$ cat src/rtl/uart_rx.sv
// Tick-driven UART receiver: 2-flop input synchronizer, 16x oversampled framing, done strobe + error flags.
// Optional even-parity bit enabled by defining UART_RX_PARITY_EN.
`timescale 1ns/1ps
module uart_rx #(
  parameter int DATA_BITS  = 8,
  parameter int STOP_TICKS = 16
) (
  input  logic                 i_clock,
  input  logic                 i_reset,
  input  logic                 i_tick,
  input  logic                 i_rx,
  output logic [DATA_BITS-1:0] o_data,
  output logic                 o_rx_done,
  output logic                 o_frame_err,
  output logic                 o_parity_err
);

  localparam int S_W = ($clog2(STOP_TICKS) > 4) ? $clog2(STOP_TICKS) : 4;
  localparam int N_W = (DATA_BITS > 1) ? $clog2(DATA_BITS) : 1;
  localparam logic [S_W-1:0] S_MID  = S_W'(7);
  localparam logic [S_W-1:0] S_BIT  = S_W'(15);
  localparam logic [S_W-1:0] S_STOP = S_W'(STOP_TICKS - 1);
  localparam logic [N_W-1:0] N_LAST = N_W'(DATA_BITS - 1);

  typedef enum logic [2:0] {
    ST_IDLE,
    ST_START,
    ST_DATA,
`ifdef UART_RX_PARITY_EN
    ST_PARITY,
`endif
    ST_STOP,
    ST_BREAK
  } state_t;

  state_t               r_state;
  state_t               w_stateNext;
  logic                 r_rxMeta;
  logic                 r_rxSync;
  logic [S_W-1:0]       r_s;
  logic [S_W-1:0]       w_sNext;
  logic [N_W-1:0]       r_n;
  logic [N_W-1:0]       w_nNext;
  logic [DATA_BITS-1:0] r_b;
  logic [DATA_BITS-1:0] w_bNext;
  logic [DATA_BITS-1:0] r_data;
  logic [DATA_BITS-1:0] w_dataNext;
  logic                 r_done;
  logic                 w_doneNext;
  logic                 r_frameErr;
  logic                 w_frameErrNext;
`ifdef UART_RX_PARITY_EN
  logic                 r_parityBit;
  logic                 w_parityBitNext;
  logic                 r_parityErr;
  logic                 w_parityErrNext;
`endif

  always_ff @(posedge i_clock) begin
    if (i_reset) begin
      r_state <= ST_IDLE;
    end else begin
      r_state <= w_stateNext;
    end
  end

  always_comb begin
    w_stateNext = r_state;
    case (r_state)
      ST_IDLE:  if (!r_rxSync) w_stateNext = ST_START;
      ST_START: if (i_tick && r_s == S_MID) w_stateNext = r_rxSync ? ST_IDLE : ST_DATA;
      ST_DATA:
        if (i_tick && r_s == S_BIT && r_n == N_LAST) begin
`ifdef UART_RX_PARITY_EN
          w_stateNext = ST_PARITY;
`else
          w_stateNext = ST_STOP;
`endif
        end
`ifdef UART_RX_PARITY_EN
      ST_PARITY: if (i_tick && r_s == S_BIT) w_stateNext = ST_STOP;
`endif
      ST_STOP:  if (i_tick && r_s == S_STOP) w_stateNext = r_rxSync ? ST_IDLE : ST_BREAK;
      ST_BREAK: if (r_rxSync) w_stateNext = ST_IDLE;
      default:  w_stateNext = ST_IDLE;
    endcase
  end

  always_comb begin
    w_sNext        = r_s;
    w_nNext        = r_n;
    w_bNext        = r_b;
    w_dataNext     = r_data;
    w_doneNext     = 1'b0;
    w_frameErrNext = r_frameErr;
`ifdef UART_RX_PARITY_EN
    w_parityBitNext = r_parityBit;
    w_parityErrNext = r_parityErr;
`endif
    case (r_state)
      ST_IDLE: if (!r_rxSync) w_sNext = '0;
      ST_START:
        if (i_tick) begin
          if (r_s == S_MID) begin
            w_sNext = '0;
            w_nNext = '0;
          end else begin
            w_sNext = r_s + S_W'(1);
          end
        end
      ST_DATA:
        if (i_tick) begin
          if (r_s == S_BIT) begin
            w_bNext = {r_rxSync, r_b[DATA_BITS-1:1]};
            w_sNext = '0;
            if (r_n != N_LAST) w_nNext = r_n + N_W'(1);
          end else begin
            w_sNext = r_s + S_W'(1);
          end
        end
`ifdef UART_RX_PARITY_EN
      ST_PARITY:
        if (i_tick) begin
          if (r_s == S_BIT) begin
            w_parityBitNext = r_rxSync;
            w_sNext         = '0;
          end else begin
            w_sNext = r_s + S_W'(1);
          end
        end
`endif
      // Stop sample publishes the word; flags only ever change alongside the strobe.
      ST_STOP:
        if (i_tick) begin
          if (r_s == S_STOP) begin
            w_sNext        = '0;
            w_doneNext     = 1'b1;
            w_dataNext     = r_b;
            w_frameErrNext = ~r_rxSync;
`ifdef UART_RX_PARITY_EN
            w_parityErrNext = (^r_b) ^ r_parityBit;
`endif
          end else begin
            w_sNext = r_s + S_W'(1);
          end
        end
      default: ;
    endcase
  end

  always_ff @(posedge i_clock) begin
    if (i_reset) begin
      r_rxMeta   <= 1'b1;
      r_rxSync   <= 1'b1;
      r_s        <= '0;
      r_n        <= '0;
      r_b        <= '0;
      r_data     <= '0;
      r_done     <= 1'b0;
      r_frameErr <= 1'b0;
`ifdef UART_RX_PARITY_EN
      r_parityBit <= 1'b0;
      r_parityErr <= 1'b0;
`endif
    end else begin
      r_rxMeta   <= i_rx;
      r_rxSync   <= r_rxMeta;
      r_s        <= w_sNext;
      r_n        <= w_nNext;
      r_b        <= w_bNext;
      r_data     <= w_dataNext;
      r_done     <= w_doneNext;
      r_frameErr <= w_frameErrNext;
`ifdef UART_RX_PARITY_EN
      r_parityBit <= w_parityBitNext;
      r_parityErr <= w_parityErrNext;
`endif
    end
  end

  assign o_data      = r_data;
  assign o_rx_done   = r_done;
  assign o_frame_err = r_frameErr;
`ifdef UART_RX_PARITY_EN
  assign o_parity_err = r_parityErr;
`else
  assign o_parity_err = 1'b0;
`endif

endmodule

$ cat config.mk
export PLATFORM = ihp-sg13g2
export DESIGN_NAME = uart_rx
export DESIGN_NICKNAME = d
export VERILOG_FILES = /design/src/rtl/uart_rx.sv
export SDC_FILE = /design/constraint.sdc
export NUM_CORES = 1
export LEC_CHECK = 0
export CAP_MARGIN = 20
export CELL_PAD_IN_SITES_DETAIL_PLACEMENT = 0
export CELL_PAD_IN_SITES_GLOBAL_PLACEMENT = 1
export CORE_UTILIZATION = 35
export CTS_BUF_LIST = sg13g2_buf_16
export CTS_CLUSTER_DIAMETER = 30
export CTS_CLUSTER_SIZE = 4
export DETAILED_ROUTE_END_ITERATION = 12
export DONT_BUFFER_PORTS = 1
export PLACE_DENSITY_LB_ADDON = 0.1
export SYNTH_ARGS = -nofsm -noshare
export SYNTH_HDL_FRONTEND = slang
export SYNTH_SLANG_ARGS = --single-unit
$ cat constraint.sdc
create_clock -name i_clock -period 1.2 [get_ports i_clock]
set_clock_uncertainty 0.05 [all_clocks]
set_input_delay 0.18 -clock i_clock [delete_from_list [all_inputs] [get_ports i_clock]]
set_output_delay 0.18 -clock i_clock [all_outputs]
set_load 0.01 [all_outputs]
$ cat ihp-sg13g2_excerpts/config.mk
# From ihp-sg13g2/config.mk (excerpt)
# The design's config.mk overrides what is set with ?=.
export DONT_USE_CELLS += \
sg13g2_lgcp_1 \
sg13g2_sighold \
sg13g2_slgcp_1 \
sg13g2_dfrbp_2
export IO_PLACER_V ?= Metal2
export IO_PLACER_H ?= Metal3
export MIN_ROUTING_LAYER    ?= Metal2
export MAX_ROUTING_LAYER    ?= Metal5
$ cat ihp-sg13g2_excerpts/tech.lef
# From ihp-sg13g2/lef/sg13g2_tech.lef (excerpt)
LAYER Metal2
  TYPE ROUTING ;
  DIRECTION VERTICAL ;
  PITCH 0.48 ;
  WIDTH 0.20 ;
END Metal2
LAYER Metal3
  TYPE ROUTING ;
  DIRECTION HORIZONTAL ;
  PITCH 0.42 ;
  WIDTH 0.20 ;
END Metal3
LAYER Metal4
  TYPE ROUTING ;
  DIRECTION VERTICAL ;
  PITCH 0.48 ;
  WIDTH 0.20 ;
END Metal4
LAYER Metal5
  TYPE ROUTING ;
  DIRECTION HORIZONTAL ;
  PITCH 0.42 ;
  WIDTH 0.20 ;
END Metal5
# From ihp-sg13g2/lef/sg13g2_stdcell.lef (excerpt)
SITE CoreSite
  CLASS CORE ;
  SIZE 0.48 BY 3.78 ;
END CoreSite
$ cat ihp-sg13g2_excerpts/setRC.tcl
# From ihp-sg13g2/setRC.tcl (excerpt)
# Resistance in kohm and capacitance in pF, per um of wire. Final timing uses extracted values instead.
set_layer_rc -layer Metal2 -resistance 2.53519E-03 -capacitance 1.69121E-04
set_layer_rc -layer Metal3 -resistance 1.54329E-03 -capacitance 1.82832E-04
set_layer_rc -layer Metal4 -resistance 6.31424E-04 -capacitance 1.66454E-04
set_layer_rc -layer Metal5 -resistance 6.84051E-04 -capacitance 8.57431E-05
set_wire_rc -signal -resistance 2.07259E-03 -capacitance 1.73072E-04
set_wire_rc -clock -resistance 2.48603E-03 -capacitance 1.44812E-04
$ cat ihp-sg13g2_excerpts/cells.lib
/* An excerpt, not the whole library; the values are those that the flow read. Cells: for some kinds
   of gate, the type with the most total area after synthesis (run 1). Some cells of the worst setup
   path after synthesis (run 1) are included. Delay tables are given for some arcs of that path, cut
   to the rows and columns near its slews and loads. Everything else is left out. */
/* ihp-sg13g2/lib/sg13g2_stdcell_typ_1p20V_25C.lib */
library (sg13g2_stdcell_typ_1p20V_25C) {
  delay_model : table_lookup;
  capacitive_load_unit (1,pf);
  leakage_power_unit : "1pW";
  time_unit : "1ns";
  voltage_unit : "1V";
  nom_temperature : 25;
  nom_voltage : 1.2;
  operating_conditions (sg13g2_stdcell_typ_1p20V_25C) {
    process : 1;
    temperature : 25;
    voltage : 1.2;
  }
  lu_table_template (TIMING_DELAY_7x7ds1) {
    variable_1 : input_net_transition;
    variable_2 : total_output_net_capacitance;
  }
  cell (sg13g2_a21oi_1) {
    area : 9.072;
    cell_leakage_power : 114.477;
    pin (Y) {
      direction : "output";
      function : "!((A1*A2)+B1)";
      max_capacitance : 0.3;
      timing () {
        related_pin : "A1";
        timing_sense : negative_unate;
        timing_type : combinational;
        cell_fall (TIMING_DELAY_7x7ds1) {
          index_1 ("0.0966, 0.174, 0.3294");
          index_2 ("0.001, 0.0234");
          values ( \
            "0.0686326, 0.176287", \
            "0.0868663, 0.213236", \
            "0.112125, 0.271752" \
          );
        }
      }
    }
    pin (A1) {
      direction : "input";
      capacitance : 0.00301392;
    }
    pin (A2) {
      direction : "input";
      capacitance : 0.00304949;
    }
    pin (B1) {
      direction : "input";
      capacitance : 0.00287829;
    }
  }
  cell (sg13g2_dfrbpq_1) {
    area : 48.9888;
    cell_leakage_power : 510.516;
    pin (Q) {
      direction : "output";
      function : "IQ";
      max_capacitance : 0.3;
      timing () {
        related_pin : "CLK";
        timing_sense : non_unate;
        timing_type : rising_edge;
        cell_rise (TIMING_DELAY_7x7ds1) {
          index_1 ("0.0186, 0.0966, 0.174");
          index_2 ("0.001, 0.0234");
          values ( \
            "0.156312, 0.221556", \
            "0.193883, 0.259702", \
            "0.219552, 0.28525" \
          );
        }
      }
    }
    pin (CLK) {
      direction : "input";
      capacitance : 0.00276968;
    }
    pin (D) {
      direction : "input";
      capacitance : 0.00141962;
    }
    pin (RESET_B) {
      direction : "input";
      capacitance : 0.00508666;
    }
    ff (IQ,IQN) {
      clear : "RESET_B'";
      clocked_on : "CLK";
      next_state : "D";
    }
  }
  cell (sg13g2_nand2_1) {
    area : 7.2576;
    cell_leakage_power : 81.2456;
    pin (Y) {
      direction : "output";
      function : "!(A*B)";
      max_capacitance : 0.3;
    }
    pin (A) {
      direction : "input";
      capacitance : 0.00288593;
    }
    pin (B) {
      direction : "input";
      capacitance : 0.00297812;
    }
  }
  cell (sg13g2_nand4_1) {
    area : 10.8864;
    pin (Y) {
      direction : "output";
      function : "!(A*B*C*D)";
      max_capacitance : 0.3;
      timing () {
        related_pin : "C";
        timing_sense : negative_unate;
        timing_type : combinational;
        cell_fall (TIMING_DELAY_7x7ds1) {
          index_1 ("0.0186, 0.0966, 0.174");
          index_2 ("0.001, 0.0234, 0.039");
          values ( \
            "0.0791897, 0.257114, 0.379621", \
            "0.10484, 0.287102, 0.410026", \
            "0.122763, 0.31317, 0.436788" \
          );
        }
      }
    }
    pin (A) {
      direction : "input";
      capacitance : 0.00287103;
    }
    pin (B) {
      direction : "input";
      capacitance : 0.00301034;
    }
    pin (C) {
      direction : "input";
      capacitance : 0.00302907;
    }
    pin (D) {
      direction : "input";
      capacitance : 0.00299934;
    }
  }
  cell (sg13g2_nor2_1) {
    area : 7.2576;
    cell_leakage_power : 82.9235;
    pin (Y) {
      direction : "output";
      function : "!(A+B)";
      max_capacitance : 0.3;
    }
    pin (A) {
      direction : "input";
      capacitance : 0.00304068;
    }
    pin (B) {
      direction : "input";
      capacitance : 0.00291906;
    }
  }
  cell (sg13g2_nor3_2) {
    area : 16.3296;
    pin (Y) {
      direction : "output";
      function : "!(A+B+C)";
      max_capacitance : 0.6;
      timing () {
        related_pin : "B";
        timing_sense : negative_unate;
        timing_type : combinational;
        cell_rise (TIMING_DELAY_7x7ds1) {
          index_1 ("0.0966, 0.174, 0.3294");
          index_2 ("0.001, 0.0468");
          values ( \
            "0.0892436, 0.298488", \
            "0.103805, 0.324675", \
            "0.121817, 0.374676" \
          );
        }
      }
    }
    pin (A) {
      direction : "input";
      capacitance : 0.00575969;
    }
    pin (B) {
      direction : "input";
      capacitance : 0.0057518;
    }
    pin (C) {
      direction : "input";
      capacitance : 0.00557185;
    }
  }
  cell (sg13g2_nor4_2) {
    area : 21.7728;
    pin (Y) {
      direction : "output";
      function : "!(A+B+C+D)";
      max_capacitance : 0.6;
      timing () {
        related_pin : "C";
        timing_sense : negative_unate;
        timing_type : combinational;
        cell_rise (TIMING_DELAY_7x7ds1) {
          index_1 ("0.0186, 0.0966, 0.174, 0.3294");
          index_2 ("0.001, 0.0468");
          values ( \
            "0.0914896, 0.366506", \
            "0.115165, 0.392629", \
            "0.13108, 0.416917", \
            "0.153907, 0.466131" \
          );
        }
      }
    }
    pin (A) {
      direction : "input";
      capacitance : 0.00575888;
    }
    pin (B) {
      direction : "input";
      capacitance : 0.00571716;
    }
    pin (C) {
      direction : "input";
      capacitance : 0.00567206;
    }
    pin (D) {
      direction : "input";
      capacitance : 0.00553397;
    }
  }
}
## Word-level counts from Yosys, hierarchy flattened

Index checks and enable logic that the tools add are counted.

- Register bits after elaboration: 30
- Bits in latches: 0
- Bits in writable memories: 0
- Bits in read-only memories: 0
- Input port bits: 4
- Word-level logic and storage cells: 67
- Memories kept: 0

- Add/subtract/negate cells: 2
- $mul: 0
- Divide/modulo/power cells: 0
- Magnitude comparators: 0
- Eq/ne operators: 19
- Shift operators: 0
- Muxes and demuxes: 21
- Bitwise logic cells: 3
- Reduce and logical (&&, ||, !) cells: 13

Operators by type and width:

| operator | count |
|---|---|
| 3-bit two-way mux | 11 |
| 4-bit two-way mux | 5 |
| 2-bit inequality test, second input constant | 10 |
| 3-bit case mux with 5 select lines | 1 |
| 4-bit case mux with 3 select lines | 1 |
| 3-bit by 2-bit == test with 1-bit output, second input constant | 2 |
| 3-bit == test, second input constant | 2 |
| 3-bit case mux with 2 select lines | 1 |
| 3-bit AND reduction | 2 |
| 6-bit AND reduction | 1 |
| 5-bit AND reduction | 1 |
| 4-bit by 1-bit adder with 4-bit output, second input constant | 1 |
| 4-bit by 3-bit == test with 1-bit output, second input constant | 1 |
| 4-bit == test, second input constant | 1 |
| 4-bit AND reduction | 1 |
| 3-bit by 1-bit adder with 3-bit output, second input constant | 1 |
| 3-bit by 1-bit == test with 1-bit output, second input constant | 1 |
| 1-bit logical AND | 3 |
| 3-bit logical NOT | 1 |
| 3-bit inequality test, second input constant | 1 |
| 1-bit NOT | 3 |
| 3-bit nonzero test | 1 |
| 3-bit OR reduction | 1 |
| 2-bit two-way mux | 1 |
| other kinds (4) | 4 |

## Logic depth before layout (Yosys ltp)

Gate-level depths: netlist (run 1).

- Depth after elaboration: 5
- Gate-level depth with buffers: 6
- Gate-level depth less buffers: 4

## Worst setup path before layout (run 1)

Ideal clock, no wire load.

- Kind: register to register
- Start: register r_s[2]
- End: register r_n[2]
- Setup time: 0.127 ns
- Arrival: 0.892 ns
- Slack: 0.132 ns
- Cell stages (with the launch flop): 5
- Path buffers: 0
- Clock period less this slack: 1.068 ns
- Path through: dfrbpq_1 nand4_1 nor4_2 a21oi_1 nor3_2

- Word-level cells in the longest chain between the ends: 3
- Elaborated cells on any way between the ends: 5

RTL lines:

| item | RTL line | text |
|---|---|---|
| start: declaration | 40 | `logic [S_W-1:0] r_s;` |
| start signal: assignment | 168 | `r_s <= w_sNext;` |
| 4-bit by 3-bit == test with 1-bit output or 4-bit == test (tied branches) | 104, 113 |  |
| 2-bit inequality test (no line) | -- |  |
| 6-bit AND reduction (no line) (*) | -- |  |
| end signal: assignment | 169 | `r_n <= w_nNext;` |
| end: declaration | 42 | `logic [N_W-1:0] r_n;` |

Every way passes the cells marked *; elsewhere a longest branch is shown, timed or not.
A chain may end at the register's enable or synchronous reset.

## Final worst setup path (run 1)

- Start: register r_s[0]
- End: register r_data[4] (netlist: o_data[4])

- Word-level cells in the longest chain between the ends: 2

RTL lines:

| item | RTL line | text |
|---|---|---|
| 4-bit == test | 135 | `if (r_s == S_STOP) begin` |
| 3-bit AND reduction (no line) | -- |  |
| end signal: assignment | 171 | `r_data <= w_dataNext;` |
| end: declaration | 46 | `logic [DATA_BITS-1:0] r_data;` |

No other way between the ends.

## Cells and area after synthesis (run 1), for the excerpt's cell types

Cells by type:

| cell type | count | total area (µm²) |
|---|---|---|
| dfrbpq_1 | 30 | 1469.7 |
| nand2_1 | 30 | 217.7 |
| a21oi_1 | 21 | 190.5 |
| nor2_1 | 8 | 58.1 |
| nand4_1 | 4 | 43.5 |
| nor4_2 | 1 | 21.8 |
| nor3_2 | 1 | 16.3 |
| other types (19) | 65 | 602.3 |
| all cells | 160 | 2620.0 |

## Slew, load and delay along the worst setup path after synthesis (run 1)

Ideal clock, no wire load.

- Kind: register to register
- Clock arrival at the launching flip-flop: 0.0000 ns

Arc by arc:

| cell type | pins | transitions | slew at the input (ns) | fanout | load (pF) | arc delay (ns) |
|---|---|---|---|---|---|---|
| dfrbpq_1 | CLK to Q | rise to rise | 0.0000 | 4 | 0.0142 | 0.1859 |
| nand4_1 | C to Y | rise to fall | 0.0680 | 3 | 0.0114 | 0.1797 |
| nor4_2 | C to Y | fall to rise | 0.1638 | 9 | 0.0278 | 0.2953 |
| a21oi_1 | A1 to Y | rise to fall | 0.2960 | 1 | 0.0058 | 0.1391 |
| nor3_2 | B to Y | fall to rise | 0.0993 | 1 | 0.0014 | 0.0916 |

- Arrival: 0.8916 ns
- Data required time: 1.0232 ns
- Slack: 0.1316 ns

==> metrics.yaml, run 1 <==
outcome:
  run_status: "complete, no violations"
setup_path:
  worstPathMaxFanout: 8
  slowest_stage: "dfrbpq_1"
  cp-start-kind: "flip-flop"
  crit_top_cell: "buf_2"
  worst_setup_path_end_kind: "flip-flop"
  crit_arrival_ns: 1.08
  critPathTopFamily: "simple AND/OR/NAND/NOR gates"
  crit_chain: "nand4_1 -> nor4_2 -> buf_2 -> buf_2 -> nand2b_1 -> a21oi_1"
  critPathMaxStageDelay_ns: 0.21
  worstPathRequired_ns: 1.18
  critPathKind: "reg2reg"
  path_buf_inv: 2
clock_tree:
  cts_root_buf: "buf_16"
  clock_latency_ns: 0.16
  cts_num_sinks: 30
  h-tree-depth: 3
  clk_path_buf_depth: 2
  clkTransAtPathRegs_ns: 0.02
  cts_made_buffers: 9
  tritoncts: "built"
pwr:
  ir_drop_v: 0.00792
  pwr-share-seq_pct: 47.9
  clockPowerShare_pct: 50.8
  p_int_w: 0.00246
  power_frac_comb_pct: 1.2
  p_sw_share_pct: 13.7
  p_leak_nw: 255
  switchingPower_w: 0.000391
  power.density_cell_area_nw_per_um2: 863
drt:
  vias: 1139
  wl_metal3_microns: 1850
  drt-vias-per-instance: 5.58
  dr.pass1.iters: 4
  drc_errors: 0
  wl_per_cell_microns: 20.1
  antenna_left: 0
  dr_wl_metal4_microns: 77
  drt-metal2-wl_microns: 2170
  drt-total-wl_microns: 4100
  drt_iter0_markers: 59
floorplanning:
  num_io_pins: 15
  die_y_microns: 122
  die_area_sq_um: 14800
  row_count: 22
  start_util_pct: 36.7
  die_w_microns: 122
  core_area_sq_um: 7150
  tapCellCount: 0
logic_synthesis:
  ys_seq_elements: 30
  synth_top_area_share_pct: 56.1
  syn_inst: 160
  synth_area_leaders: "dfrbpq_1 (56%), nand2_1 (8.3%), a21oi_1 (7.3%), nand2b_1 (3.5%), nand3_1 (3.1%)"
  yosys.area.top_type: "dfrbpq_1"
  ys_seq_area_share_pct: 56.1
  yosys_warnings: 1
  syn_area_sq_um: 2620
  synth_area_per_cell_sq_um: 16.4
  netlist-cell-type-count: 26
cells_and_area:
  num-fill-cells: 427
  fin_nets: 208
  antenna_cells: 0
  drive_gt1_share_pct: 9.80
  fin_util_pct: 46.2
  final_area_sq_um: 3300
  fin_cells: 204
  area_growth_pct: 26.1
timing:
  setup_violations: 0
  fin_setup_tns_ns: 0
  slew_headroom_pct: 88.7
  period_needed_ns: 1.09
  drv_fanout: 0
  slew_viol_final: 0
  rsz0062_at_grt: "false"
  timing.final.crit_share_pct: 91.1
  fmax_ghz: 0.915
  worstMarginPinSlew_ns: 0.283
  finalHoldViolations: 0
global_routing:
  grt_pass1_vias: 1207
  grt_pass1_wl_microns: 6870
  grt_use_total_pct: 4.32
  grt_max_degree: 26
  antenna_found_initial: 0
  grt_overflow: 0
worst_hold_path:
  hold_class: "in2reg"
placed_design:
  port-buffer-count: 0
  dpl_cell_area_sq_um: 2860
  gp_congestion: 0.454
  hpwl_microns: 3010
  dp_cells: 192
flow_run:
  maxCapViolCount: 0
through the flow:
step                      power (W)  setup slack (ns)  hold slack [ns]
after global routing        0.00293            0.0142           0.0236
after global placement      0.00141            0.0313            0.193
after floorplan             0.00141             0.132            0.216
final                       0.00285             0.107           0.0268
after CTS                   0.00288            0.0193           0.0257
after detailed placement    0.00141            0.0262            0.194
kinds of logic after synthesis:
logic type / after synthesis / share of synthesized area (%)
flops: 30 / 56.1
compound gates: 24 / 8.38
buf+inv: 15 / 3.88
xor+xnor: 3 / 1.66
mux: 1 / 0.693
other cells: 2 / 0.554
simple gates: 85 / 28.7
placed cells by master, fill, tap and decap left out, types with 6 or more instances in the layout:
cell      count
nand2_1      30
or2_1         6
nand2b_1     10
buf_16        9
nor2_1        8
nand3_1       9
buf_1         6
tiehi        30
inv_1         9
a21oi_1      21
dfrbpq_1     29
registers in the layout (all words and copies together), names as in the netlist:
name / count
r_rxMeta: 1
r_rxSync: 1
r_b: 8
o_data: 8
o_frame_err: 1
o_rx_done: 1
r_n: 3
r_state: 3
r_s: 4
cells in the mapped netlist (all sizes together):
| cell | n |
|---|---|
| or2 | 6 |
| nor3 | 6 |
| inv | 7 |
| nand4 | 4 |
| nor2b | 2 |
| dfrbpq | 30 |
| a22oi | 1 |
| and2 | 2 |
| nor4 | 4 |
| tiehi | 1 |
| nand2b | 10 |
| and3 | 2 |
| tielo | 1 |
| and4 | 1 |
| buf | 8 |
| nand3 | 9 |
| a21oi | 21 |
| mux2 | 1 |
| nand2 | 30 |
| nor2 | 8 |
| xnor2 | 3 |
| or4 | 1 |
| o21ai | 2 |
layout make-up:
class,count,area [sq um],share of cell area [%]
clock inverters,2,10.9,0.329
tie cells,31,225,6.81
inverters,7,38.1,1.15
clock buffers,9,408,12.4
flip-flops and latches,30,1470,44.5
multi-input cells,113,1050,31.7
repair buffers,12,103,3.13
power by group through the flow:
| stage | Clock, W | Sequential, W | Combinational [W] |
|---|---|---|---|
| after floorplan | 0 | 0.00137 | 0.0000361 |
| after global placement | 0 | 0.00138 | 0.0000324 |
| after detailed placement | 0 | 0.00138 | 0.0000327 |
| after CTS | 0.00148 | 0.00137 | 0.0000329 |
| after global routing | 0.00152 | 0.00137 | 0.0000405 |
| final | 0.00145 | 0.00137 | 0.0000346 |
worst paths after layout:
check | slack (ns) | end | depth (start not counted) | start
worst max-delay path | 0.11 | o_data[4] | 6 | r_s[0]
worst min-delay path | 0.03 | o_data[0] | 1 | i_reset
worst max register to register | 0.11 | o_data[4] | 6 | r_s[0]
worst min register to register | 0.23 | r_rxSync | 1 | r_rxMeta
repair_timing:
item | CTS | global route
setup buffers | 0 | 1
gates resized for setup | 0 | 7
hold buffers | 0 | 0
setup endpoints to repair | 0 | 20
per-layer routing:
metal | GRT usage [%] | part of all wire, % | vias up
Metal1 | - | - | 617
Metal2 | 10.1 | 53 | 502
Metal3 | 7.49 | 45 | 20
Metal4 | 0 | 1.9 | 0
Metal5 | 0 | 0 | -
No activity file was read; power rests on OpenSTA's default activity.
==> run 2, diff against run 1 <==
--- a/config.mk
+++ b/config.mk
@@ -5,6 +5,7 @@
 export SDC_FILE = /design/constraint.sdc
 export NUM_CORES = 1
 export LEC_CHECK = 0
+export ABC_AREA = 1
 export CAP_MARGIN = 20
 export CELL_PAD_IN_SITES_DETAIL_PLACEMENT = 0
 export CELL_PAD_IN_SITES_GLOBAL_PLACEMENT = 1
@@ -15,6 +16,7 @@
 export DETAILED_ROUTE_END_ITERATION = 12
 export DONT_BUFFER_PORTS = 1
 export PLACE_DENSITY_LB_ADDON = 0.1
+export SETUP_SLACK_MARGIN = 0.5
 export SYNTH_ARGS = -nofsm -noshare
 export SYNTH_HDL_FRONTEND = slang
 export SYNTH_SLANG_ARGS = --single-unit
==> metrics.yaml, run 2 <==
outcome:
  run_status: "complete, no violations"
cells_and_area:
  area_growth_pct: 36.9
  fin_cells: 234  # +15%
  num-fill-cells: 434  # +1.6%
  drive_gt1_share_pct: 23.5  # +14 points
  final_common_cell: "tiehi"
  antenna_cells: 0  # unchanged
  fin_nets: 235  # +13%
  fin_util_pct: 50.3  # +4.0 points
  layout_common_cells: "tiehi (30), inv_1 (29), dfrbpq_1 (25)"
placed_design:
  hpwl_microns: 3040  # +0.90%
  gp_congestion: 0.452  # -0.37%
  dp_cells: 204  # +6.3%
  port-buffer-count: 0  # unchanged
timing:
  drv_fanout: 0  # unchanged
  fin_setup_tns_ns: 0  # unchanged
  slew_headroom_pct: 93.3  # +4.6 points
  rsz0062_at_grt: "true"
  finalHoldViolations: 0  # unchanged
  setup_violations: 0  # unchanged
  period_needed_ns: 1.03  # -0.0640 ns
  worstMarginPinSlew_ns: 0.167  # -0.116 ns
  timing.final.crit_share_pct: 85.8  # -5.3 points
  slew_viol_final: 0  # unchanged
  fmax_ghz: 0.972  # +6.2%
logic_synthesis:
  synth_area_per_cell_sq_um: 15.3  # -6.3%
  syn_area_sq_um: 2620  # +0.14%
  yosys.area.top_type: "dfrbpq_1"
  synth_top_area_share_pct: 56.0  # -0.078 points
  ys_seq_area_share_pct: 56.0  # -0.078 points
  syn_inst: 171  # +6.9%
  synth_area_leaders: "dfrbpq_1 (56%), a21oi_1 (9.3%), nand2_1 (6.4%), o21ai_1 (6.2%), inv_1 (5.2%)"
  synth_ff_type: "dfrbpq_1"
  ys_seq_elements: 30  # unchanged
  yosys_warnings: 1  # unchanged
  yosysMostFrequentCell: "dfrbpq_1"
  netlist-cell-type-count: 21  # -19%
  synth_commonest_cells: "dfrbpq_1 (30), a21oi_1 (27), inv_1 (25)"
worst_hold_path:
  hold_class: "in2reg"
floorplanning:
  die_area_sq_um: 14800  # about the same
  row_count: 22  # unchanged
  core_area_sq_um: 7150  # unchanged
  tapCellCount: 0  # unchanged
  start_util_pct: 36.7  # +0.051 points
  die_y_microns: 122  # about the same
  die_w_microns: 122  # about the same
  num_io_pins: 15  # unchanged
global_routing:
  grt_max_degree: 9  # -65%
  grt_pass1_vias: 1212  # +0.41%
  grt_pass1_wl_microns: 6780  # -1.4%
  antenna_found_initial: 0  # unchanged
  grt_overflow: 0  # unchanged
  grt_use_total_pct: 4.23  # -0.093 points
setup_path:
  worstPathRequired_ns: 1.19  # about the same
  crit_chain: "nand3_1 -> nor2_2 -> buf_1 -> nand2_2 -> buf_4 -> o21ai_1 -> a21oi_2"
  critPathKind: "reg2reg"
  worst_setup_path_end_kind: "flip-flop"
  path_buf_inv: 2  # unchanged
  worstPathMaxFanout: 6  # -2
  crit_arrival_ns: 1.02  # -0.06 ns
  cp-start-kind: "flip-flop"
  critPathTopFamily: "simple AND/OR/NAND/NOR gates"
  slowest_stage: "dfrbpq_2"
  critPathMaxStageDelay_ns: 0.19  # -0.02 ns
drt:
  vias: 1146  # +0.61%
  dr_wl_metal4_microns: 24  # -69%
  drt-total-wl_microns: 4120  # +0.46%
  drt-metal2-wl_microns: 2200  # +1.6%
  wl_per_cell_microns: 17.6  # -12%
  drt-vias-per-instance: 4.90  # -12%
  dr.pass1.iters: 4  # unchanged
  drt_iter0_markers: 48  # -19%
  wl_metal3_microns: 1890  # +2.1%
  drc_errors: 0  # unchanged
  antenna_left: 0  # unchanged
clock_tree:
  clk_path_buf_depth: 2  # unchanged
  cts_root_buf: "buf_16"
  hold_buffers: 0  # unchanged
  tritoncts: "built"
  cts_made_buffers: 9  # unchanged
  h-tree-depth: 3  # unchanged
  cts_num_sinks: 30  # unchanged
  clock_latency_ns: 0.16  # about the same
  clkTransAtPathRegs_ns: 0.02  # about the same
pwr:
  power.density_cell_area_nw_per_um2: 930  # +7.8%
  p_leak_nw: 240  # -6.1%
  ir_drop_v: 0.00634  # -20%
flow_run:
  maxCapViolCount: 0  # unchanged
==> run 2: per-stage QoR <==
step / setup WS [ns] / power [W] / cell area [sq um] / hold slack (ns)
6_report: 0.171 / 0.00334 / 3590 / 0.0265
5_1_grt: 0.0869 / 0.00348 / 3590 / 0.0270
4_1_cts: 0.156 / 0.00336 / 3550 / 0.0242
3_5_place_dp: 0.0908 / 0.00182 / 2940 / 0.189
3_3_place_gp: 0.0916 / 0.00182 / 2940 / 0.187
2_1_floorplan: 0.241 / 0.00175 / 2930 / 0.183
==> run 2: worst reg2reg max path: stages, from the launching register on <==
cell      delay (ns)
dfrbpq_2        0.19
nand3_1         0.12
nor2_2          0.10
buf_1           0.10
nand2_2         0.08
buf_4           0.11
o21ai_1         0.11
a21oi_2         0.04
==> run 2: per-layer routing <==
metal | up-vias | track usage [%] | part of all wire (%)
Metal1 | 663 | - | -
Metal2 | 477 | 9.65 | 53
Metal3 | 6 | 7.49 | 46
Metal4 | 0 | 0 | 0.58
Metal5 | - | 0 | 0
==> run 2: worst paths after layout <==
path	startpoint	endpoint	slack [ns]	cells past startpoint
max	r_s[1]	o_data[7]	0.17	7
min	i_reset	o_frame_err	0.03	1
max reg2reg	r_s[1]	o_data[7]	0.17	7
min reg2reg	r_rxMeta	r_rxSync	0.21	1
==> run 2: power by group <==
| part | switching [W] | total, W | internal (W) |
|---|---|---|---|
| clock network | 0.000372 | 0.00147 | 0.00110 |
| logic | 0.000266 | 0.000420 | 0.000154 |
| registers | 0.0000278 | 0.00145 | 0.00142 |
==> run 2: kinds of logic after synthesis <==
kind of cell	Yosys count	share of synthesized area, %
AND/OR/NAND/NOR	59	18.2
flip-flops	30	56.0
AO/OA/AOI/OAI	45	15.6
buffers and inverters	33	8.58
XOR/XNOR	2	1.11
other	2	0.553
==> run 2: timing repair <==
action                                 4_1_cts  5_1_grt
setup endpoints to repair                   28       28
endpoints found under the hold margin        0        0
gates resized for setup                     18        4
setup buffers                               14        2
pin swaps                                    8        5
==> run 2: cell type report <==
cell class	instances	area, sq um	share of cell area [%]
Clock buffer	9	408	11.4
Tie cell	31	225	6.26
Sequential cell	30	1480	41.2
Inverter	27	156	4.34
Timing Repair Buffer	26	258	7.17
Multi-Input combinational cell	106	1040	28.9
Clock inverter	5	27.2	0.758
==> run 3, diff against run 2 <==
==> constraint.sdc (replaced) <==
create_clock -name i_clock -period 0.9 [get_ports i_clock]
set_clock_uncertainty 0.05 [all_clocks]
set_input_delay 0.135 -clock i_clock [delete_from_list [all_inputs] [get_ports i_clock]]
set_output_delay 0.135 -clock i_clock [all_outputs]
set_load 0.01 [all_outputs]
==> metrics.yaml, run 3 (synthesized netlist as in run 2, its figures left out) <==
timing:
  finalHoldViolations: 4  # +4
  worstMarginPinSlew_ns: 0.150  # -0.0164 ns
  fmax_ghz: 0.973  # about the same
  slew_viol_final: 0  # unchanged
  timing.hold.ws_ns: -0.0216  # -0.0481 ns
  drv_fanout: 0  # unchanged
  setup_violations: 27  # +27
  fin_setup_tns_ns: -2.49  # -2.49 ns
  fin_ws_ns: -0.128  # -0.299 ns
  slew_headroom_pct: 94.0  # +0.65 points
  period_needed_ns: 1.03  # -0.000732 ns
  rsz0062_at_grt: "true"
  timing.final.crit_share_pct: 114  # +29 points
drt:
  wl_per_cell_microns: 17.6  # about the same
  drc_errors: 0  # unchanged
  antenna_left: 0  # unchanged
  drt-vias-per-instance: 4.84  # -1.1%
  drt-total-wl_microns: 4680  # +14%
  dr.pass1.iters: 4  # unchanged
  drt_iter0_markers: 72  # +50%
  vias: 1288  # +12%
cells_and_area:
  fin_cells: 266  # +14%
  area_growth_pct: 52.6
  final_common_cell: "buf_1"
  final_area_sq_um: 4000  # +11%
  drive_gt1_share_pct: 29.7  # +6.2 points
  num-fill-cells: 413  # -4.8%
  fin_nets: 265  # +13%
  antenna_cells: 0  # unchanged
  layout_common_cells: "buf_1 (38), tiehi (30), inv_1 (28)"
worst_hold_path:
  holdPathStages: 1  # unchanged
  hp-start: "i_reset"
  hold_class: "in2reg"
  min_to: "o_frame_err"
clock_tree:
  tritoncts: "built"
  clkTransAtPathRegs_ns: 0.02  # about the same
  cts_root_buf: "buf_16"
  cts_num_sinks: 30  # unchanged
  clock_latency_ns: 0.16  # about the same
  clk_path_buf_depth: 2  # unchanged
  cts_made_buffers: 9  # unchanged
  h-tree-depth: 3  # unchanged
floorplanning:
  core_area_sq_um: 7150  # unchanged
  die_w_microns: 122  # unchanged
  row_count: 22  # unchanged
  num_io_pins: 15  # unchanged
  die_area_sq_um: 14800  # unchanged
  start_util_pct: 36.7  # unchanged
  die_y_microns: 122  # unchanged
  tapCellCount: 0  # unchanged
placed_design:
  gp_congestion: 0.446  # -1.4%
  port-buffer-count: 0  # unchanged
  hpwl_microns: 3340  # +10%
  dp_cells: 231  # +13%
  dpl_cell_area_sq_um: 3190  # +8.3%
setup_path:
  worstPathMaxFanout: 8  # +2
  crit_arrival_ns: 1.02  # about the same
  worstPathRequired_ns: 0.89  # -0.30 ns
  r2r_slack_ns: -0.13  # -0.30 ns
  rr_worst_depth: 7  # unchanged
  worst_setup_path_end_kind: "flip-flop"
  critPathKind: "reg2reg"
  reg2reg_from: "r_s[2]"
  timing.rr.end: "o_data[0]"
  cp-start-kind: "flip-flop"
outcome:
  run_status: "complete, but fails checks"
  violations: "negative hold slack, negative setup slack"
global_routing:
  antenna_found_initial: 0  # unchanged
  grt_pass1_vias: 1327  # +9.5%
  grt_max_degree: 9  # unchanged
  grt_pass1_wl_microns: 7360  # +8.6%
  grt_overflow: 0  # unchanged
  grt_use_total_pct: 4.54  # +0.31 points
pwr:
  p_sw_share_pct: 20.9  # +0.98 points
  power.total_w: 0.00474  # +42%
  p_leak_nw: 221  # -7.8%
  power_frac_comb_pct: 17.2  # +4.6 points
  clockPowerShare_pct: 41.9  # -2.1 points
  p_int_w: 0.00375  # +40%
  power.density_cell_area_nw_per_um2: 1180  # +27%
  ir_drop_v: 0.0132  # +110%
  switchingPower_w: 0.000990  # +49%
  pwr-share-seq_pct: 40.9  # -2.6 points
flow_run:
  maxCapViolCount: 0  # unchanged
-- run 3: worst max path at each step --
| stage | slack, ns | endpoint | startpoint |
|---|---|---|---|
| detailed placement | -0.12 | r_state[1] | r_s[1] |
| global placement | -0.10 | r_state[1] | r_state[2] |
| floorplan | -0.06 | r_b[3] | r_s[0] |
| CTS | -0.13 | r_b[0] | r_s[0] |
| global route | -0.19 | r_n[2] | r_s[1] |
| finish | -0.13 | o_data[0] | r_s[2] |
-- run 3: area by class of cell --
class	count	area, sq um	share of cell area, %
tie	31	225	5.62
clock buffer	9	408	10.2
multi-input combinational	106	1050	26.2
timing repair buffer	56	590	14.7
clock inverter	7	38.1	0.952
sequential	30	1500	37.4
inverter	27	196	4.90
-- run 3: what timing repair did --
action	CTS	global route
pin swaps	11	22
setup endpoints to repair	39	39
endpoints found under the hold margin	4	4
resized for setup	32	14
setup buffers	7	12
-- run 3: worst max-delay path: stages (launching register included) --
cell	delay (ns)
dfrbpq_1	0.17
nand3_1	0.12
nor2_2	0.10
buf_2	0.11
nand2_2	0.08
buf_8	0.11
o21ai_1	0.11
a21oi_2	0.05
-- run 3: stage by stage --
step | worst slack (ns) | utilization, %
3_5_place_dp | -0.125 | 44.6
4_1_cts | -0.131 | 53.7
6_report | -0.128 | 56.0
2_1_floorplan | -0.0551 | -
5_1_grt | -0.188 | 56.0
3_3_place_gp | -0.102 | 44.6
-- run 3: per-layer routing --
layer,vias to the layer above,routed length (microns),global-route usage (%)
Metal2,545,2530,10.8
Metal4,0,112,0
Metal5,-,0,0
Metal3,20,2040,7.66
Metal1,723,-,-
-- run 3: power groups by stage --
stage	Clock [W]	Combinational (W)	Sequential [W]
2_1_floorplan	0	0.000406	0.00194
3_3_place_gp	0	0.000641	0.00194
3_5_place_dp	0	0.000642	0.00194
4_1_cts	0.00202	0.000718	0.00193
5_1_grt	0.00208	0.000901	0.00194
6_report	0.00199	0.000815	0.00194
